This design was run with a modified .lib file in place of the original IHP SG13G2 PDK's. Gate delays, capacitances and power were changed (see the excerpt below), so these are not the results of the original IHP SG13G2. The PDK's .lef, .gds and wire RC files are unchanged.

==> config.mk <==
export PLATFORM = ihp-sg13g2
export DESIGN_NAME = gray_seq_stepper_flat
export DESIGN_NICKNAME = d
export VERILOG_FILES = /design/src/rtl/gray_seq_stepper_if.sv /design/src/rtl/gray_seq_stepper.sv /design/src/flat_wrapper.sv
export SDC_FILE = /design/constraint.sdc
export NUM_CORES = 1
export LEC_CHECK = 0
export BUFFER_PORTS_ARGS = -buffer_cell sg13g2_buf_2
export CAP_MARGIN = 20
export CORE_AREA = 20 20 83 86
export CTS_CLUSTER_DIAMETER = 80
export CTS_CLUSTER_SIZE = 6
export DETAILED_ROUTE_END_ITERATION = 16
export DIE_AREA = 0 0 103 106
export LIB_FILES = /design/modified/sg13g2_stdcell_typ_1p20V_25C.lib
export PLACE_DENSITY_LB_ADDON = 0.12
export REMOVE_ABC_BUFFERS = 1
export SLEW_MARGIN = 20
export SYNTH_ARGS = -nofsm -noshare
export SYNTH_HDL_FRONTEND = slang
export SYNTH_SLANG_ARGS = --single-unit
export TNS_END_PERCENT = 50
==> constraint.sdc <==
create_clock -name clk -period 2 [get_ports clk]
set_input_delay 0.1 -clock clk [delete_from_list [all_inputs] [get_ports clk]]
set_output_delay 0.1 -clock clk [all_outputs]
set_load 0.02 [all_outputs]
==> src/rtl/gray_seq_stepper_if.sv <==
// Handshake/data bundle between the position stepper and its controller/consumer.
// Master drives control and ready; slave (the stepper) drives position and status.
interface gray_seq_stepper_if;
    logic       start;
    logic       stop;
    logic       dir;
    logic       load;
    logic [2:0] load_val;
    logic       ready;
    logic [2:0] A;
    logic       step_valid;
    logic       wrap;
    logic       busy;

    modport master (
        output start, stop, dir, load, load_val, ready,
        input  A, step_valid, wrap, busy
    );

    modport slave (
        input  start, stop, dir, load, load_val, ready,
        output A, step_valid, wrap, busy
    );
endinterface

==> src/rtl/gray_seq_stepper.sv <==
// Prescaled 3-bit up/down position stepper feeding the encoder A input; SEQ_WRAP_STOP_EN makes a wrap end the sweep.
// Latency: first step PRESCALE edges after start is sampled; A/step_valid/wrap are registered, busy decodes state.
// Backpressure: a due step with ready low parks in WAIT holding A and pcnt until ready returns.
module gray_seq_stepper #(
    parameter int unsigned PRESCALE = 4
) (
    input  logic                clk,
    input  logic                rst,
    gray_seq_stepper_if.slave   sif
);

    localparam int unsigned PW = $clog2(PRESCALE + 1);
    localparam logic [PW-1:0] PMAX = PW'(PRESCALE - 1);

    typedef enum logic [1:0] {
        IDLE = 2'd0,
        RUN  = 2'd1,
        WAIT = 2'd2
    } state_t;

    state_t        state, state_nxt;
    logic [PW-1:0] pcnt, pcnt_nxt;
    logic [2:0]    a_q, a_step;
    logic          step_valid_q, wrap_q;
    logic          do_step;
    logic          step_wrap;

    assign a_step    = sif.dir ? (a_q + 3'd1) : (a_q - 3'd1);
    assign step_wrap = sif.dir ? (a_q == 3'd7) : (a_q == 3'd0);

    always_comb begin
        state_nxt = state;
        pcnt_nxt  = pcnt;
        do_step   = 1'b0;

        unique case (state)
            IDLE: begin
                pcnt_nxt = '0;
                if (sif.start && !sif.stop) begin
                    state_nxt = RUN;
                end
            end
            RUN: begin
                if (pcnt == PMAX) begin
                    if (sif.ready) begin
                        do_step  = 1'b1;
                        pcnt_nxt = '0;
                    end else begin
                        state_nxt = WAIT;
                    end
                end else begin
                    pcnt_nxt = pcnt + PW'(1);
                end
            end
            WAIT: begin
                if (sif.ready) begin
                    do_step   = 1'b1;
                    pcnt_nxt  = '0;
                    state_nxt = RUN;
                end
            end
            default: begin
                state_nxt = IDLE;
                pcnt_nxt  = '0;
            end
        endcase

        // Stop outranks a due step; load outranks both but leaves state alone.
        if (state != IDLE && sif.stop) begin
            state_nxt = IDLE;
            pcnt_nxt  = '0;
            do_step   = 1'b0;
        end

        if (sif.load) begin
            do_step  = 1'b0;
            pcnt_nxt = '0;
            if (state != IDLE) begin
                state_nxt = sif.stop ? IDLE : state;
            end
        end

`ifdef SEQ_WRAP_STOP_EN
        if (do_step && step_wrap) begin
            state_nxt = IDLE;
        end
`endif
    end

    always_ff @(posedge clk or posedge rst) begin
        if (rst) begin
            state        <= IDLE;
            pcnt         <= '0;
            a_q          <= 3'd0;
            step_valid_q <= 1'b0;
            wrap_q       <= 1'b0;
        end else begin
            state        <= state_nxt;
            pcnt         <= pcnt_nxt;
            step_valid_q <= do_step;
            wrap_q       <= do_step && step_wrap;
            if (sif.load) begin
                a_q <= sif.load_val;
            end else if (do_step) begin
                a_q <= a_step;
            end
        end
    end

    assign sif.A          = a_q;
    assign sif.step_valid = step_valid_q;
    assign sif.wrap       = wrap_q;
    assign sif.busy       = (state != IDLE);

endmodule

==> src/flat_wrapper.sv <==
// flat-port wrapper written by rule: the top's interface ports become plain ports
module gray_seq_stepper_flat 
#(
    parameter int unsigned PRESCALE = 4
)
  (clk, rst, sif_start, sif_stop, sif_dir, sif_load, sif_load_val, sif_ready, sif_A, sif_step_valid, sif_wrap, sif_busy);
  gray_seq_stepper_if sif_i ();
  input  logic clk;
  input  logic rst;
  input wire logic [$bits(sif_i.start)-1:0] sif_start;
  input wire logic [$bits(sif_i.stop)-1:0] sif_stop;
  input wire logic [$bits(sif_i.dir)-1:0] sif_dir;
  input wire logic [$bits(sif_i.load)-1:0] sif_load;
  input wire logic [$bits(sif_i.load_val)-1:0] sif_load_val;
  input wire logic [$bits(sif_i.ready)-1:0] sif_ready;
  output wire logic [$bits(sif_i.A)-1:0] sif_A;
  output wire logic [$bits(sif_i.step_valid)-1:0] sif_step_valid;
  output wire logic [$bits(sif_i.wrap)-1:0] sif_wrap;
  output wire logic [$bits(sif_i.busy)-1:0] sif_busy;
  assign sif_i.start = sif_start;
  assign sif_i.stop = sif_stop;
  assign sif_i.dir = sif_dir;
  assign sif_i.load = sif_load;
  assign sif_i.load_val = sif_load_val;
  assign sif_i.ready = sif_ready;
  assign sif_A = sif_i.A;
  assign sif_step_valid = sif_i.step_valid;
  assign sif_wrap = sif_i.wrap;
  assign sif_busy = sif_i.busy;
  gray_seq_stepper #(.PRESCALE(PRESCALE)) u_core (.clk(clk), .rst(rst), .sif(sif_i));
endmodule
==> ihp-sg13g2_excerpts/config.mk <==
# Some lines of ihp-sg13g2/config.mk
# A value set with ?= is a default, which the design's own settings replace.
export DONT_USE_CELLS += \
sg13g2_lgcp_1 \
sg13g2_sighold \
sg13g2_slgcp_1 \
sg13g2_dfrbp_2
export IO_PLACER_V ?= Metal2
export IO_PLACER_H ?= Metal3
export CORE_MARGIN ?= 17.5
export PLACE_DENSITY ?= 0.65
export MIN_ROUTING_LAYER    ?= Metal2
export MAX_ROUTING_LAYER    ?= Metal5
==> ihp-sg13g2_excerpts/tech.lef <==
# Some lines of ihp-sg13g2/lef/sg13g2_tech.lef
LAYER Metal2
  TYPE ROUTING ;
  DIRECTION VERTICAL ;
  PITCH 0.48 ;
  WIDTH 0.20 ;
END Metal2
LAYER Metal3
  TYPE ROUTING ;
  DIRECTION HORIZONTAL ;
  PITCH 0.42 ;
  WIDTH 0.20 ;
END Metal3
LAYER Metal4
  TYPE ROUTING ;
  DIRECTION VERTICAL ;
  PITCH 0.48 ;
  WIDTH 0.20 ;
END Metal4
LAYER Metal5
  TYPE ROUTING ;
  DIRECTION HORIZONTAL ;
  PITCH 0.42 ;
  WIDTH 0.20 ;
END Metal5
# Some lines of ihp-sg13g2/lef/sg13g2_stdcell.lef
SITE CoreSite
  CLASS CORE ;
  SIZE 0.48 BY 3.78 ;
END CoreSite
==> ihp-sg13g2_excerpts/setRC.tcl <==
# Some lines of ihp-sg13g2/setRC.tcl
# Resistance in kohm and capacitance in pF, per um of wire. Final timing uses extracted values instead.
set_layer_rc -layer Metal2 -resistance 2.53519E-03 -capacitance 1.69121E-04
set_layer_rc -layer Metal3 -resistance 1.54329E-03 -capacitance 1.82832E-04
set_layer_rc -layer Metal4 -resistance 6.31424E-04 -capacitance 1.66454E-04
set_layer_rc -layer Metal5 -resistance 6.84051E-04 -capacitance 8.57431E-05
set_wire_rc -signal -resistance 2.07259E-03 -capacitance 1.73072E-04
set_wire_rc -clock -resistance 2.48603E-03 -capacitance 1.44812E-04
==> ihp-sg13g2_excerpts/modified/cells.lib <==
/* Modified .lib (not the original IHP SG13G2 values) */
/* Excerpt of the modified library that the flow read. Cells: for some kinds of gate, the type with
   the most instances after synthesis of the first run. Some cells of the worst setup path after
   layout of the first run are included. Some of that path's arcs have their delay table, with only
   the index points near the path's slews and loads. The other tables are samples, cut to their
   first index points. Everything else is left out. */
/* /design/modified/sg13g2_stdcell_typ_1p20V_25C.lib (modified) */
library (sg13g2_stdcell_typ_1p20V_25C) {
  delay_model : table_lookup;
  capacitive_load_unit (1,pf);
  leakage_power_unit : "1pW";
  time_unit : "1ns";
  voltage_unit : "1V";
  nom_voltage : 1.2;
  power_lut_template (POWER_7x7ds1) {
    variable_1 : input_transition_time;
    variable_2 : total_output_net_capacitance;
  }
  lu_table_template (TIMING_DELAY_7x7ds1) {
    variable_1 : input_net_transition;
    variable_2 : total_output_net_capacitance;
  }
  power_lut_template (passive_POWER_7x1ds1) {
    variable_1 : input_transition_time;
  }
  cell (sg13g2_a22oi_1) {
    area : 10.8486;
    cell_leakage_power : 209.686;
    pin (Y) {
      direction : "output";
      function : "!((A1*A2)+(B1*B2))";
      timing () {
        related_pin : "A1";
        timing_sense : negative_unate;
        timing_type : combinational;
        cell_rise (TIMING_DELAY_7x7ds1) {
          index_1 ("0.0186, 0.0966");
          index_2 ("0.001, 0.0234");
          values ( \
            "0.0973355, 0.33399", \
            "0.14765, 0.393941" \
          );
        }
      }
    }
    pin (A1) {
      direction : "input";
      capacitance : 0.00254496;
    }
    pin (A2) {
      direction : "input";
      capacitance : 0.00253847;
    }
    pin (B1) {
      direction : "input";
      capacitance : 0.00249105;
    }
    pin (B2) {
      direction : "input";
      capacitance : 0.00247262;
    }
  }
  cell (sg13g2_and4_1) {
    area : 14.5152;
    cell_leakage_power : 271.917;
    pin (X) {
      direction : "output";
      function : "(A*B*C*D)";
      timing () {
        related_pin : "A";
        timing_sense : positive_unate;
        timing_type : combinational;
        cell_rise (TIMING_DELAY_7x7ds1) {
          index_1 ("0.0186, 0.0966");
          index_2 ("0.001, 0.0234, 0.039");
          values ( \
            "0.127437, 0.220248, 0.271284", \
            "0.161123, 0.254703, 0.305648" \
          );
        }
      }
    }
    pin (A) {
      direction : "input";
      capacitance : 0.00225128;
    }
    pin (B) {
      direction : "input";
      capacitance : 0.002371;
    }
    pin (C) {
      direction : "input";
      capacitance : 0.00236663;
    }
    pin (D) {
      direction : "input";
      capacitance : 0.00237419;
    }
  }
  cell (sg13g2_buf_1) {
    area : 7.2576;
    cell_leakage_power : 108.111;
    pin (X) {
      direction : "output";
      function : "A";
      timing () {
        related_pin : "A";
        timing_sense : positive_unate;
        timing_type : combinational;
        cell_fall (TIMING_DELAY_7x7ds1) {
          index_1 ("0.0966, 0.174, 0.3294");
          index_2 ("0.0234, 0.039, 0.0648");
          values ( \
            "0.196148, 0.244377, 0.323645", \
            "0.22558, 0.27396, 0.353439", \
            "0.268533, 0.316782, 0.396348" \
          );
        }
      }
    }
    pin (A) {
      direction : "input";
      capacitance : 0.00181071;
    }
  }
  cell (sg13g2_dfrbpq_1) {
    area : 48.9888;
    cell_leakage_power : 821.931;
    pin (Q) {
      direction : "output";
      function : "IQ";
      timing () {
        related_pin : "CLK";
        timing_sense : non_unate;
        timing_type : rising_edge;
        cell_rise (TIMING_DELAY_7x7ds1) {
          index_1 ("0.0186, 0.0966");
          index_2 ("0.001, 0.0234, 0.039");
          values ( \
            "0.179759, 0.254789, 0.304603", \
            "0.222965, 0.298657, 0.348604" \
          );
        }
      }
    }
    pin (CLK) {
      direction : "input";
      capacitance : 0.00296356;
      internal_power () {
        rise_power (passive_POWER_7x1ds1) {
          index_1 ("0.0186, 0.0966");
          values ( \
            "0.0186691, 0.0180162" \
          );
        }
      }
    }
    pin (D) {
      direction : "input";
      capacitance : 0.00151899;
    }
    pin (RESET_B) {
      direction : "input";
      capacitance : 0.00544273;
    }
    ff (IQ,IQN) {
      clear : "RESET_B'";
      clocked_on : "CLK";
      next_state : "D";
    }
  }
  cell (sg13g2_inv_1) {
    area : 5.4432;
    cell_leakage_power : 58.593;
    pin (Y) {
      direction : "output";
      function : "!(A)";
      timing () {
        related_pin : "A";
        timing_sense : negative_unate;
        timing_type : combinational;
        cell_rise (TIMING_DELAY_7x7ds1) {
          index_1 ("0.0186, 0.0966, 0.174");
          index_2 ("0.001, 0.0234");
          values ( \
            "0.0318753, 0.13159", \
            "0.0617418, 0.197437", \
            "0.0766619, 0.249597" \
          );
        }
      }
    }
    pin (A) {
      direction : "input";
      capacitance : 0.00318287;
    }
  }
  cell (sg13g2_nand3_1) {
    area : 9.072;
    cell_leakage_power : 98.5188;
    pin (Y) {
      direction : "output";
      function : "!(A*B*C)";
      timing () {
        related_pin : "B";
        timing_sense : negative_unate;
        timing_type : combinational;
        cell_fall (TIMING_DELAY_7x7ds1) {
          index_1 ("0.0966, 0.174, 0.3294");
          index_2 ("0.001, 0.0234, 0.039");
          values ( \
            "0.164946, 0.463975, 0.658393", \
            "0.200589, 0.529591, 0.727403", \
            "0.248647, 0.641736, 0.854907" \
          );
        }
      }
    }
    pin (A) {
      direction : "input";
      capacitance : 0.00299496;
    }
    pin (B) {
      direction : "input";
      capacitance : 0.00312987;
    }
    pin (C) {
      direction : "input";
      capacitance : 0.00309834;
    }
  }
  cell (sg13g2_nand4_1) {
    area : 10.8864;
    pin (Y) {
      direction : "output";
      function : "!(A*B*C*D)";
      timing () {
        related_pin : "B";
        timing_sense : negative_unate;
        timing_type : combinational;
        cell_fall (TIMING_DELAY_7x7ds1) {
          index_1 ("0.174, 0.3294, 0.6408");
          index_2 ("0.001, 0.0234");
          values ( \
            "0.240315, 0.648118", \
            "0.295709, 0.763002", \
            "0.373674, 0.953661" \
          );
        }
      }
      timing () {
        related_pin : "C";
        timing_sense : negative_unate;
        timing_type : combinational;
        cell_rise (TIMING_DELAY_7x7ds1) {
          index_1 ("0.0186, 0.0966, 0.174");
          index_2 ("0.001, 0.0234, 0.039");
          values ( \
            "0.0695065, 0.203577, 0.294218", \
            "0.134555, 0.294511, 0.38699", \
            "0.172245, 0.368928, 0.470155" \
          );
        }
      }
    }
    pin (A) {
      direction : "input";
      capacitance : 0.00298587;
    }
    pin (B) {
      direction : "input";
      capacitance : 0.00313075;
    }
    pin (C) {
      direction : "input";
      capacitance : 0.00315023;
    }
    pin (D) {
      direction : "input";
      capacitance : 0.00311931;
    }
  }
  cell (sg13g2_nor2b_1) {
    area : 9.072;
    cell_leakage_power : 213.623;
    pin (Y) {
      direction : "output";
      function : "!(A+!B_N)";
      internal_power () {
        related_pin : "B_N";
        rise_power (POWER_7x7ds1) {
          index_1 ("0.0186, 0.0966");
          index_2 ("0.001, 0.0234");
          values ( \
            "0.00764022, 0.0079331", \
            "0.00746576, 0.00784065" \
          );
        }
      }
    }
    pin (A) {
      direction : "input";
      capacitance : 0.00251419;
    }
    pin (B_N) {
      direction : "input";
      capacitance : 0.0019487;
    }
  }
  cell (sg13g2_nor2b_2) {
    area : 12.7008;
    pin (Y) {
      direction : "output";
      function : "!(A+!B_N)";
      timing () {
        related_pin : "B_N";
        timing_sense : positive_unate;
        timing_type : combinational;
        cell_rise (TIMING_DELAY_7x7ds1) {
          index_1 ("0.0966, 0.174");
          index_2 ("0.001, 0.0468, 0.078");
          values ( \
            "0.184203, 0.398361, 0.540692", \
            "0.224091, 0.439502, 0.581778" \
          );
        }
      }
    }
    pin (A) {
      direction : "input";
      capacitance : 0.00487762;
    }
    pin (B_N) {
      direction : "input";
      capacitance : 0.0023052;
    }
  }
  cell (sg13g2_o21ai_1) {
    area : 9.072;
    cell_leakage_power : 225.419;
    pin (Y) {
      direction : "output";
      function : "!((A1+A2)*B1)";
      timing () {
        related_pin : "A1";
        timing_sense : negative_unate;
        timing_type : combinational;
        cell_rise (TIMING_DELAY_7x7ds1) {
          index_1 ("0.0186, 0.0966");
          index_2 ("0.001, 0.0234");
          values ( \
            "0.104273, 0.348858", \
            "0.148743, 0.39941" \
          );
        }
      }
      internal_power () {
        related_pin : "B1";
        rise_power (POWER_7x7ds1) {
          index_1 ("0.0186, 0.0966");
          index_2 ("0.001, 0.0234");
          values ( \
            "0.00286539, 0.00373432", \
            "0.0026059, 0.00333497" \
          );
        }
      }
    }
    pin (A1) {
      direction : "input";
      capacitance : 0.00276467;
    }
    pin (A2) {
      direction : "input";
      capacitance : 0.00273929;
    }
    pin (B1) {
      direction : "input";
      capacitance : 0.0026319;
    }
  }
  cell (sg13g2_or2_2) {
    area : 10.8864;
    cell_leakage_power : 228.642;
    pin (X) {
      direction : "output";
      function : "(A+B)";
      timing () {
        related_pin : "A";
        timing_sense : positive_unate;
        timing_type : combinational;
        cell_rise (TIMING_DELAY_7x7ds1) {
          index_1 ("0.0186, 0.0966, 0.174");
          index_2 ("0.001, 0.0468");
          values ( \
            "0.097203, 0.201753", \
            "0.157858, 0.26353", \
            "0.199293, 0.308094" \
          );
        }
      }
    }
    pin (A) {
      direction : "input";
      capacitance : 0.00272626;
    }
    pin (B) {
      direction : "input";
      capacitance : 0.00253483;
    }
  }
  cell (sg13g2_xor2_1) {
    area : 14.5152;
    cell_leakage_power : 256.896;
    pin (X) {
      direction : "output";
      function : "(A^B)";
      timing () {
        related_pin : "A";
        timing_sense : non_unate;
        timing_type : combinational;
        cell_rise (TIMING_DELAY_7x7ds1) {
          index_1 ("0.0186, 0.0966");
          index_2 ("0.001, 0.0234");
          values ( \
            "0.0775186, 0.25168", \
            "0.115288, 0.295372" \
          );
        }
      }
    }
    pin (A) {
      direction : "input";
      capacitance : 0.00695178;
    }
    pin (B) {
      direction : "input";
      capacitance : 0.00621409;
    }
  }
}
The following results are with the modified .lib, not the original.
==> Word-level counts from Yosys, hierarchy flattened <==
Index checks and enable logic that the tools add are counted.
{ "word_totals": {"out_inout_bits": 6, "elab_cells": 44, "input_bits": 10, "register_bits": 10} }
{ "classes": {"mux": 23, "n_addsub": 3, "n_eq_ne": 5, "n_reduce_logical": 8} }
{ "op_table": {"columns": ["cell", "n"], "rows": [
  ["two-way mux 3 bit", 7],
  ["two-way mux 2 bit", 8],
  ["adder 3 x 1 -> 3 bit, second input constant", 2],
  ["one-hot mux 2 bit (3 select lines)", 1],
  ["one-hot mux 3 bit (2 select lines)", 1],
  ["two-way mux 1 bit", 5],
  ["nonzero test 2 bit", 2],
  ["== test 3 x 2 -> 1 bit, second input constant", 1],
  ["== test 3 bit, second input constant", 1],
  ["logical AND 1 bit", 3],
  ["zero test 3 bit", 1],
  ["!= test 3 bit, second input constant", 1],
  ["subtractor 3 x 1 -> 3 bit, second input constant", 1],
  ["== test 2 x 1 -> 1 bit, second input constant", 1],
  ["== test 2 bit, second input constant", 1],
  ["zero test 2 bit", 1],
  ["one-hot mux 1 bit (2 select lines)", 1],
  ["zero test 1 bit", 1]
]} }

==> Depth between registers and ports, before layout <==
Gate-level depths: netlist of the first run.
{ "depth": {"depth_word": 7, "depth_mapped": 5, "mapped_depth_nobuf": 4} }

==> Worst setup path before layout of the first run <==
No wires, ideal clock.
{ "synth_timing": {"path_type": "reg-to-reg", "startpoint": "reg u_core.state[0]", "endpoint": "reg u_core.a_q[0], in the netlist u_core.sif.A[0]", "arrival_ns": 1.483, "setup_time_ns": 0.183, "stages_incl_launch_ff": 5, "path_slack_ns": 0.334, "synth_period_minus_slack_ns": 1.666, "path_buffers": 0, "cell_sequence": "dfrbpq_1 nor2b_2 nand4_1 nand4_1 nand3_1"} }
{ "synth_between": {"elab_chain_len": 5, "word_cells_on_any_way": 8, "cone_classes": "2 x eq/ne; 3 x mux; 3 x reduce/logical"} }
{ "synth_rtl": {"columns": ["item", "line_no", "source"], "rows": [
  ["from (decl)", "gray_seq_stepper.sv:21", "state_t state, state_nxt;"],
  ["from (signal assigned)", "gray_seq_stepper.sv:98", "state <= state_nxt;"],
  ["== test 2 bit, or another cell as far along", "gray_seq_stepper.sv:36", "unique case (state)"],
  ["one-hot mux 1 bit (2 select lines) or logical AND 1 bit (tied branches)", "gray_seq_stepper.sv:36, gray_seq_stepper.sv:69", null],
  ["two-way mux 1 bit *", "gray_seq_stepper.sv:69", "if (state != IDLE && sif.stop) begin"],
  ["two-way mux 1 bit *", "gray_seq_stepper.sv:75", "if (sif.load) begin"],
  ["nonzero test 2 bit (no line) *", null, null],
  ["to (signal assigned)", "gray_seq_stepper.sv:103", "a_q <= sif.load_val;"],
  ["to (signal assigned)", "gray_seq_stepper.sv:105", "a_q <= a_step;"],
  ["to (decl)", "gray_seq_stepper.sv:23", "logic [2:0] a_q, a_step;"]
]} }
Mark *: on every way between the ends. The rest lies on a longest branch, timed or not.
A chain may end at the register's enable or synchronous reset.

==> Final worst setup path of the first run <==
Ends and elaborated chain as after synthesis.

==> Use of the excerpt's cells after synthesis of the first run <==
{ "synth_cell_usage": {"columns": ["cell_type", "n", "area_um2"], "rows": [
  ["dfrbpq_1", 10, 489.9],
  ["o21ai_1", 9, 81.6],
  ["nor2b_1", 7, 63.5],
  ["nand3_1", 5, 45.4],
  ["a22oi_1", 4, 43.4],
  ["nor2b_2", 3, 38.1],
  ["nand4_1", 3, 32.7],
  ["inv_1", 3, 16.3],
  ["and4_1", 2, 29.0],
  ["xor2_1", 2, 29.0],
  ["buf_1", 2, 14.5],
  ["or2_2", 1, 10.9],
  ["types not in the excerpt (13)", 28, 295.7],
  ["total", 79, 1190.1]
]} }

==> Slew, load and delay along the final worst setup path of the first run <==
Extracted parasitics: loads include the wires, and delays are computed at the effective capacitance, not at the whole load.
{ "layout_path_start": {"path_type": "reg-to-reg", "launch_clk_at_ns": 0.2185} }
{ "layout_path_arcs": {"columns": ["cell_type", "pins", "edges", "input_wire_delay_ns", "in_slew_ns", "fanout", "load_cap_pF", "arc_delay_ns", "t_out_ns"], "rows": [
  ["dfrbpq_1", "CLK to Q", "rise to rise", 0.0000, 0.0766, 7, 0.0256, 0.2944, 0.5129],
  ["nor2b_2", "B_N to Y", "rise to rise", 0.0002, 0.1264, 6, 0.0231, 0.3028, 0.8160],
  ["nand4_1", "B to Y", "rise to fall", 0.0001, 0.1823, 1, 0.0021, 0.2637, 1.0798],
  ["buf_1", "A to X", "fall to fall", 0.0000, 0.1731, 5, 0.0238, 0.2262, 1.3060],
  ["nand4_1", "C to Y", "fall to rise", 0.0004, 0.1122, 1, 0.0048, 0.1709, 1.4773],
  ["nand3_1", "B to Y", "rise to fall", 0.0000, 0.2020, 1, 0.0025, 0.2319, 1.7092]
]} }
{ "layout_path_end": {"arrival_ns": 1.7092, "t_required_ns": 2.0606, "path_slack_ns": 0.3514} }

The following results are with the modified .lib, not the original.
==> impl_results.md, run 1 <==
- Synth Warn #: 1
- Final min period: approximately 1.6 ns
- Nets@finish: 110
- # Post-CTS Setup Buffers: 0
- Clock Tree Root: buf_2
- Max cap viols: 0
- Crit start category: flip-flop
- Wire length per cell: 22.9 um
- Setup_tns: 0 ns
- Row count: 16
- Routed vias/inst: 5.97
- Slew Viols, Final: 0
- Pwr dens: about 480 nW/um^2
- Antenna violations before repair: 0
- WP data arrival: about 1.7 ns
- CTS sink count: 10
- Worst vdd ir: 1.81 mV
- Top cell type's share of synthesized area: 41.2%
- Worst Setup Slack, final: 0.351 ns
- Hold-fix buffers, CTS: 0
- Area growth syn-to-layout: 11.0%
- H-tree depth: 1
- Area leader, netlist: dfrbpq_1
- Tightest Hold Check Type: in2reg
- Number of remaining DRC errors: 0
- Clock transition at the registers of the reported paths: ~0.08 ns
- Critical setup path kind: reg2reg
- Final ANT Viol Nets: 0
- Commonest non-fill, non-tap cell in the layout: buf_2
- DP Worst Slack: roughly 0.37 ns
- GP Congestion: 0.488
- PostCTS Resize Cnt: 0
- First-pass detailed-route iteration total: 4
- CTS Buf Count: 3
- Die Y: between 100 and 150 um
- Worst-Margin Slew: 0.313 ns
- Post-synthesis sequential area ratio: 41.2%
- Total track usage: 3.05%
- Vias after detailed routing: ~590
- Vias in the first global route: a little over 600
- Endpoint class of the critical path: flip-flop
- Most frequent cells in the layout: buf_2, dfrbpq_1, o21ai_1
- TritonCTS clock tree: built
- Max-Slew Margin vs Limit: 87.5%
- Max frequency: just over 600 MHz
- Core ar.: 3770 um^2
- Syn Std Cell Area: 1190 um^2
- Post-DP HPWL: 1.83 mm
- RSZ-0062 raised after global routing: no
- Post-synthesis register bit count: 10
- Worst-skew pair later-pin latency: 0.22 ns
- Distinct cells, synth: 25
- Die W: 103 um
- Tap Cells: 0
- Die area: 10900 um^2
- Iteration-0 DRC Markers: 31
- Num ports: 16
- Largest net degree at the start of global routing: 9
- Final worst path period share: 82.4%
- Post-Synthesis Cells: 79
- First-pass GRT wire length: 3.66 mm
- Max clock buf depth: 2
- Clk_skew: roughly 0.0047 ns
- Final setup vio count: 0
- Max-fanout violation count: 0
- Gr ovfl total: 0
- CP max FO: 7
- Crit path required time: 2.06 ns
- Pleak: 173 nW
- Top cells by area, synth: dfrbpq_1, o21ai_1, nor2b_1
- Ant diodes: 0
- DRT Wirelength: 2.24 mm
- Syn Area/Cell: ~15 um^2
- Pwr Total: around 0.63 mW
- Initial Util: 31.5%
- Run status: complete, no violations
- Final core utilization: 35.0%
- Final hold vios: 0
- # port buffers: 15
- Ratio of cells with drive above 1 in the final layout: 23.5%
cell families (layout without fill, tap and decap cells):
kind of cell              Yosys count  count (layout)  synth area share (%)
and+or+nand+nor                    40              40                  32.2
DFF                                10              10                  41.2
AOI/OAI and AO/OA                  20              20                  17.1
buffers and inverters               7              26                  7.17
xor gates and xnor gates            2               2                  2.44
worst paths after layout:
check / start / end / slack [ns] / depth (start not counted)
min in group asynchronous: rst / u_core.sif.step_valid / 0.38 / 2
worst min-delay path: sif_stop / u_core.state[0] / 0.09 / 2
worst max-delay path: u_core.state[0] / u_core.sif.A[0] / 0.35 / 5
worst min register to register: u_core.pcnt[2] / u_core.pcnt[2] / 0.37 / 1
max in group asynchronous: rst / u_core.pcnt[1] / 1.32 / 3
worst max register to register: u_core.state[0] / u_core.sif.A[0] / 0.35 / 5
stage by stage:
step                cells  hold slack [ns]  area [um^2]
floorplan              75            0.175         1120
global placement       95            0.330         1290
detailed placement     95            0.329         1290
CTS                    98           0.0850         1320
global route           98           0.0769         1320
finish                 98           0.0909         1320
where the power goes:
group	total [mW]	internal, mW	switching (mW)
logic	0.0693	0.0411	0.0281
clock network	0.0828	0.0426	0.0401
registers	0.479	0.469	0.00955
critical path, stage by stage (launching register included):
cell,delay [ns]
dfrbpq_1,0.29
nor2b_2,0.30
nand4_1,0.26
buf_1,0.23
nand4_1,0.17
nand3_1,0.23
cell usage after synthesis:
| library cell | n |
|---|---|
| nor2b_1 | 7 |
| buf_16 | 1 |
| nor2b_2 | 3 |
| inv_1 | 3 |
| and2_1 | 2 |
| a21oi_2 | 1 |
| nand3_1 | 5 |
| and4_1 | 2 |
| a21o_1 | 1 |
| xor2_1 | 2 |
| nor4_1 | 1 |
| buf_2 | 1 |
| o21ai_1 | 9 |
| buf_1 | 2 |
| a22oi_1 | 4 |
| nand2_1 | 5 |
| or2_2 | 1 |
| and3_1 | 2 |
| nand2b_1 | 2 |
| nor2_1 | 5 |
| nand4_1 | 3 |
| a221oi_1 | 1 |
| a21oi_1 | 4 |
| dfrbpq_1 | 10 |
| nor3_1 | 2 |
per-layer routing:
metal	track usage, %	vias up	wire [um]
Metal1	-	326	-
Metal2	7.22	255	1100
Metal3	5.27	4	1130
Metal4	0	0	12
Metal5	0	-	0
layout make-up:
class	instances	area, um^2
multi-input combinational	62	615
sequential	10	490
timing repair buffer	20	172
fill	266	2450
clock buffer	3	27.2
inverter	3	16.3
flip-flops by register name, summed over array words and instances (netlist names):
signal / count
u_core.sif.step_valid: 1
u_core.state: 2
u_core.sif.wrap: 1
u_core.sif.A: 3
u_core.pcnt: 3
(Power assumes the default switching activity.)
==> run 2: changes to the inputs <==
Clock period 2 ns to 1.39 ns, I/O delays scaled along.
The following results are with the modified .lib, not the original.
==> run 2 against run 1 <==
Die area is the same. Final area grew 8.4%. Highest routed layer unchanged. Critical endpoint is now u_core.sif.A[2]. Sequential share of layout area shrank 2.7 points. The flow now finishes with violations (negative setup slack). Combinational power grew 67%. Worst setup slack lost 0.38 ns. Critical path type unchanged. Utilization grew 2.9 points. Hold slack lost 0.027 ns. Routed wire length grew 10%. Global-route usage grew 0.39 points.
==> impl_results.md, run 2 (synthesized netlist as in run 1, its figures left out) <==
- Run status: finished with violations (was complete, no violations)
- Failing checks: negative setup slack
- Die area: 10900 um^2 (unchanged)
- Slew Viols, Final: 0 (unchanged)
- Max-Slew Margin vs Limit: 86.0% (was 87.5%)
- Most frequent cells in the layout: buf_2, buf_1, o21ai_1, dfrbpq_1, nor2b_1 (was buf_2, dfrbpq_1, o21ai_1)
- Core ar.: 3770 um^2 (unchanged)
- Number of remaining DRC errors: 0 (unchanged)
- Wire length per cell: 22.0 um (was 22.9 um)
- Worst Setup Slack, final: -0.0245 ns (was 0.351 ns)
- Fin Hold WS: 0.0639 ns (was 0.0909 ns)
- WP data arrival: 1.49 ns (was 1.71 ns)
- Placed cell count: 105 (was 95)
- Die W: 103 um (unchanged)
- Pwr dens: 645 nW/um^2 (was 478 nW/um^2)
- Clock transition at the registers of the reported paths: 0.09 ns (was 0.08 ns)
- Nets@finish: 124 (was 110)
- Design Area, Final: 1430 um^2 (was 1320 um^2)
- CTS Buf Count: 3 (unchanged)
- Vias after detailed routing: 673 (was 585)
- Clock Tree Root: buf_2 (unchanged)
- Routed vias/inst: 6.01 (was 5.97)
- Tap Cells: 0 (unchanged)
- Num ports: 16 (unchanged)
- Vias in the first global route: 705 (was 621)
- Critical setup path kind: reg2reg (unchanged)
- TritonCTS clock tree: built (unchanged)
- Worst-Margin Slew: 0.351 ns (was 0.313 ns)
- GP Congestion: 0.475 (was 0.488)
- Row count: 16 (unchanged)
- # port buffers: 15 (unchanged)
- Max-fanout violation count: 0 (unchanged)
- H-tree depth: 1 (unchanged)
- Final hold vios: 0 (unchanged)
- Crit start category: flip-flop (unchanged)
- Final ANT Viol Nets: 0 (unchanged)
- Top cell family by delay on the critical path: simple AND/OR/NAND/NOR gates (unchanged)
- Max cap viols: 0 (unchanged)
- Commonest non-fill, non-tap cell in the layout: buf_2 (unchanged)
- Worst path max stage delay: 0.26 ns (was 0.30 ns)
- CTS sink count: 10 (unchanged)
- Worst path slowest cell: nand4_1 (was nor2b_2)
- Final setup vio count: 1 (was 0)
- First-pass GRT wire length: 4.15 mm (was 3.66 mm)
- Final worst path period share: 102% (was 82.4%)
- Area growth syn-to-layout: 20.3% (was 11.0%)
- Cell Count, Final, Fillers Out: 112 (was 98)
- Critical Path, Cell by Cell: nor2b_2, nand4_1, buf_2, buf_1, nand3_1, nand3_1 (was nor2b_2, nand4_1, buf_1, nand4_1, nand3_1)
- Worst-skew pair later-pin latency: 0.23 ns (was 0.22 ns)
- Die Y: 106 um (unchanged)
- Gr ovfl total: 0 (unchanged)
- Tightest Hold Check Type: in2reg (unchanged)
- Worst vdd ir: 4.32 mV (was 1.81 mV)
- Max frequency: 707 MHz (was 607 MHz)
- First-pass detailed-route iteration total: 4 (unchanged)
- Filler Cells Inserted: 255 (was 266)
- Crit path required time: 1.46 ns (was 2.06 ns)
- Clk_skew: 0.00203 ns (was 0.00474 ns)
- Initial Util: 31.5% (unchanged)
- Placed Area: 1370 um^2 (was 1290 um^2)
- Post-DP HPWL: 2.00 mm (was 1.83 mm)
- CP max FO: 5 (was 7)
- Max clock buf depth: 2 (unchanged)
- Largest net degree at the start of global routing: 9 (unchanged)
- Ratio of cells with drive above 1 in the final layout: 24.1% (was 23.5%)
- Endpoint class of the critical path: flip-flop (unchanged)
- Iteration-0 DRC Markers: 12 (was 31)
- Most used cell, CP: nand3_1 (was nand4_1)
- Pleak: 167 nW (was 173 nW)
- Crit path buf inv count: 2 (was 1)
- Total track usage: 3.44% (was 3.05%)
- Final min period: 1.41 ns (was 1.65 ns)
- RSZ-0062 raised after global routing: yes (was no)
- Antenna violations before repair: 0 (unchanged)
- Ant diodes: 0 (unchanged)
- DRT Wirelength: 2.46 mm (was 2.24 mm)
-- run 2: cell types whose count changed in the layout (fill, tap and decap cells not counted) --
cell      before  now
nand2_2        0    1
dfrbpq_1      10    9
nand2_1        5    4
dfrbpq_2       0    1
buf_1          5   17
buf_2         18   20
-- run 2: through the flow --
step / setup WS (ns) / setup TNS [ns] / total power, mW / util [%]
after floorplan: -0.288 / -0.870 / 0.763 / -
after global placement: 0.0275 / 0 / 0.812 / 36.3
after detailed placement: -0.0488 / -0.0788 / 0.812 / 36.3
after CTS: 0.00167 / 0 / 0.921 / 37.1
after global routing: -0.139 / -0.603 / 0.947 / 37.9
final: -0.0245 / -0.0245 / 0.924 / 37.9
-- run 2: where the power goes --
part	internal [mW]	switching (mW)
sequential	0.675	0.00984
clock	0.0614	0.0616
combinational	0.0678	0.0481
total	0.804	0.120
-- run 2: worst paths after layout --
check                                         to  slack [ns]       startpoint  depth (start not counted)
max reg2reg                      u_core.sif.A[2]       -0.02  u_core.state[0]                          6
min in group asynchronous        u_core.state[0]        0.41              rst                          2
min reg2reg                       u_core.pcnt[2]        0.36   u_core.pcnt[2]                          1
max                              u_core.sif.A[2]       -0.02  u_core.state[0]                          6
min                              u_core.state[0]        0.06         sif_stop                          2
max in group asynchronous  u_core.sif.step_valid        0.76              rst                          3
-- run 2: timing repair --
action / CTS / global route
cloned: 0 / 0
hold buffers: 0 / 0
pin swaps: 2 / 5
gates resized for setup: 2 / 1
endpoints found under the setup margin: 4 / 6
setup buffers: 0 / 4
-- run 2: metal layers --
metal | vias to the layer above | wire length, um | part of all wire (%) | track usage, %
Metal1 | 358 | - | - | -
Metal2 | 309 | 1260 | 51 | 8.32
Metal3 | 6 | 1190 | 48 | 5.79
Metal4 | 0 | 12 | 0.49 | 0
Metal5 | - | 0 | 0 | 0
-- run 2: cell type report --
class / instances / area, um^2 / share of cell area (%)
Multi-Input combinational cell: 62 / 619 / 43.2
Clock buffer: 3 / 27.2 / 1.90
Timing Repair Buffer: 34 / 278 / 19.4
Inverter: 3 / 16.3 / 1.14
Sequential cell: 10 / 492 / 34.3
-- run 2: worst register-to-register path, stage by stage, from the launching register on --
cell	delay, ns
dfrbpq_2	0.25
nor2b_2	0.17
nand4_1	0.26
buf_2	0.21
buf_1	0.11
nand3_1	0.10
nand3_1	0.16
==> run 3: changes to the inputs <==
Settings changed: CAP_MARGIN 20 to not set, TNS_END_PERCENT 50 to 5.
The following results are with the modified .lib, not the original.
==> run 3 against run 2 <==
Cell count stayed put. Worst setup slack lost 0.0024 ns. Die area unchanged. First-iteration DRC count down 17%. Sequential share of layout area unchanged. Clock power hardly changed. Final area unchanged. The flow still finishes with violations (negative setup slack). Critical path depth is the same. Power is essentially flat. Non-clock buffer count did not move. Routed wire length rose by 0.20%. Critical endpoint unchanged.
==> impl_results.md, run 3 (synthesized netlist as in run 1, its figures left out) <==
- Run status: finished with violations (unchanged)
- Failing checks: negative setup slack (unchanged)
- CTS sink count: 10 (unchanged)
- Max cap viols: 0 (unchanged)
- Critical Path Source: u_core.state[0] (unchanged)
- Nets@finish: 124 (unchanged)
- Register area: 492 um^2 (unchanged)
- Die Y: 106 um (unchanged)
- Slew Viols, Final: 0 (unchanged)
- Max-Slew Margin vs Limit: 86.0% (unchanged)
- Filler Cells Inserted: 255 (unchanged)
- Max frequency: 706 MHz (was 707 MHz)
- Largest net degree at the start of global routing: 9 (unchanged)
- Most used cell, CP: nand3_1 (unchanged)
- Final min period: 1.42 ns (was 1.41 ns)
- Worst vdd ir: 4.32 mV (unchanged)
- Critical Path, Cell by Cell: nor2b_2, nand4_1, buf_2, buf_1, nand3_1, nand3_1 (unchanged)
- Iteration-0 DRC Markers: 10 (was 12)
- Placed Area: 1370 um^2 (unchanged)
- Design Area, Final: 1430 um^2 (unchanged)
- CP max FO: 5 (unchanged)
- Post-DP HPWL: 2.00 mm (unchanged)
- WP data arrival: 1.49 ns (about the same)
- Pwr dens: 646 nW/um^2 (was 645 nW/um^2)
- Setup_tns: -0.0269 ns (was -0.0245 ns)
- Final ANT Viol Nets: 0 (unchanged)
- Crit path buf inv count: 2 (unchanged)
- Wire length per cell: 22.0 um (about the same)
- Critical setup path kind: reg2reg (unchanged)
- Endpoint class of the critical path: flip-flop (unchanged)
- # port buffers: 15 (unchanged)
- Total track usage: 3.44% (unchanged)
- Ant diodes: 0 (unchanged)
- Top cell family by delay on the critical path: simple AND/OR/NAND/NOR gates (unchanged)
- Area of the multi-input gates: 619 um^2 (unchanged)
- First-pass GRT wire length: 4.15 mm (unchanged)
- Hold-fix buffers, CTS: 0 (unchanged)
- Max clock buf depth: 2 (unchanged)
- Worst Setup Slack, final: -0.0269 ns (was -0.0245 ns)
- Metal2 Routed Length: 1.27 mm (was 1.26 mm)
- Final hold vios: 0 (unchanged)
- DRT Wirelength: 2.47 mm (was 2.46 mm)
- Final setup vio count: 1 (unchanged)
- Routed Metal3 length: 1.19 mm (about the same)
- Commonest non-fill, non-tap cell in the layout: buf_2 (unchanged)
- Tightest Hold Check Type: in2reg (unchanged)
- Final worst path period share: 102% (about the same)
- Core ar.: 3770 um^2 (unchanged)
- Most frequent cells in the layout: buf_2, buf_1, o21ai_1, dfrbpq_1, nor2b_1 (unchanged)
- Vias after detailed routing: 676 (was 673)
- Clock Tree Root: buf_2 (unchanged)
- CTS Buf Count: 3 (unchanged)
- Ratio of cells with drive above 1 in the final layout: 24.1% (unchanged)
- Worst path max stage delay: 0.26 ns (about the same)
- Number of remaining DRC errors: 0 (unchanged)
- Area growth syn-to-layout: 20.3% (unchanged)
- TritonCTS clock tree: built (unchanged)
- First-pass detailed-route iteration total: 4 (unchanged)
- Clk_skew: 0.00243 ns (was 0.00203 ns)
- DP Worst Slack: -0.0488 ns (unchanged)
- Num ports: 16 (unchanged)
- Tap Cells: 0 (unchanged)
- Worst path slowest cell: nand4_1 (unchanged)
- Crit start category: flip-flop (unchanged)
- GP Congestion: 0.475 (unchanged)
- Worst-skew pair later-pin latency: 0.23 ns (about the same)
- Vias in the first global route: 705 (unchanged)
- Worst hold start: sif_stop (unchanged)
- Max-fanout violation count: 0 (unchanged)
- Initial Util: 31.5% (unchanged)
- Antenna violations before repair: 0 (unchanged)
- Die area: 10900 um^2 (unchanged)
- Gr ovfl total: 0 (unchanged)
- Die W: 103 um (unchanged)
- Worst-Margin Slew: 0.351 ns (unchanged)
- Routed vias/inst: 6.04 (was 6.01)
- H-tree depth: 1 (unchanged)
- Crit path required time: 1.46 ns (about the same)
- Routed wl Metal4: 12 um (unchanged)
- RR Startpoint: u_core.state[0] (unchanged)
- Clock transition at the registers of the reported paths: 0.09 ns (about the same)
- RSZ-0062 raised after global routing: yes (unchanged)
- Row count: 16 (unchanged)
- Pleak: 167 nW (unchanged)
-- run 3: cell counts in the layout (fill, tap and decap cells not counted) --
No cell type changed its count.
-- run 3: final cells by class --
class / instances / share of cell area, %
Clock buffer: 3 / 1.90
Multi-Input combinational cell: 62 / 43.2
Inverter: 3 / 1.14
Timing Repair Buffer: 34 / 19.4
Sequential cell: 10 / 34.3
-- run 3: power by group --
group	total (mW)	switching, mW	internal (mW)
Combinational	0.116	0.0481	0.0678
Clock	0.123	0.0618	0.0614
Sequential	0.685	0.00987	0.675
-- run 3: per-layer routing --
| metal | share of wire [%] | up-vias | track usage (%) |
|---|---|---|---|
| Metal4 | 0.49 | 0 | 0 |
| Metal1 | - | 358 | - |
| Metal3 | 48 | 6 | 5.79 |
| Metal2 | 51 | 312 | 8.32 |
| Metal5 | 0 | - | 0 |
-- run 3: final timing paths --
kind,to,slack [ns],cells past startpoint
max,u_core.sif.A[2],-0.03,6
min,u_core.state[0],0.06,2
max reg2reg,u_core.sif.A[2],-0.03,6
min reg2reg,u_core.pcnt[2],0.36,1
max in group asynchronous,u_core.sif.step_valid,0.76,3
min in group asynchronous,u_core.state[0],0.41,2
-- run 3: worst register-to-register path: stages, from the launching register on --
cell,delay (ns)
dfrbpq_2,0.25
nor2b_2,0.17
nand4_1,0.26
buf_2,0.21
buf_1,0.11
nand3_1,0.10
nand3_1,0.16
-- run 3: what timing repair did --
| item | in CTS | in global routing |
|---|---|---|
| setup buffers | 0 | 4 |
| gates resized for setup | 2 | 1 |
| setup endpoints to repair | 4 | 6 |
| pin swaps | 2 | 5 |
-- run 3: stage by stage --
step / hold slack (ns) / total power [mW] / utilization, % / std cells
6_report: 0.0633 / 0.924 / 37.9 / 112
5_1_grt: 0.0507 / 0.947 / 37.9 / 112
4_1_cts: 0.0497 / 0.921 / 37.1 / 108
3_5_place_dp: 0.301 / 0.812 / 36.3 / 105
3_3_place_gp: 0.306 / 0.812 / 36.3 / 105
2_1_floorplan: 0.145 / 0.763 / - / 75
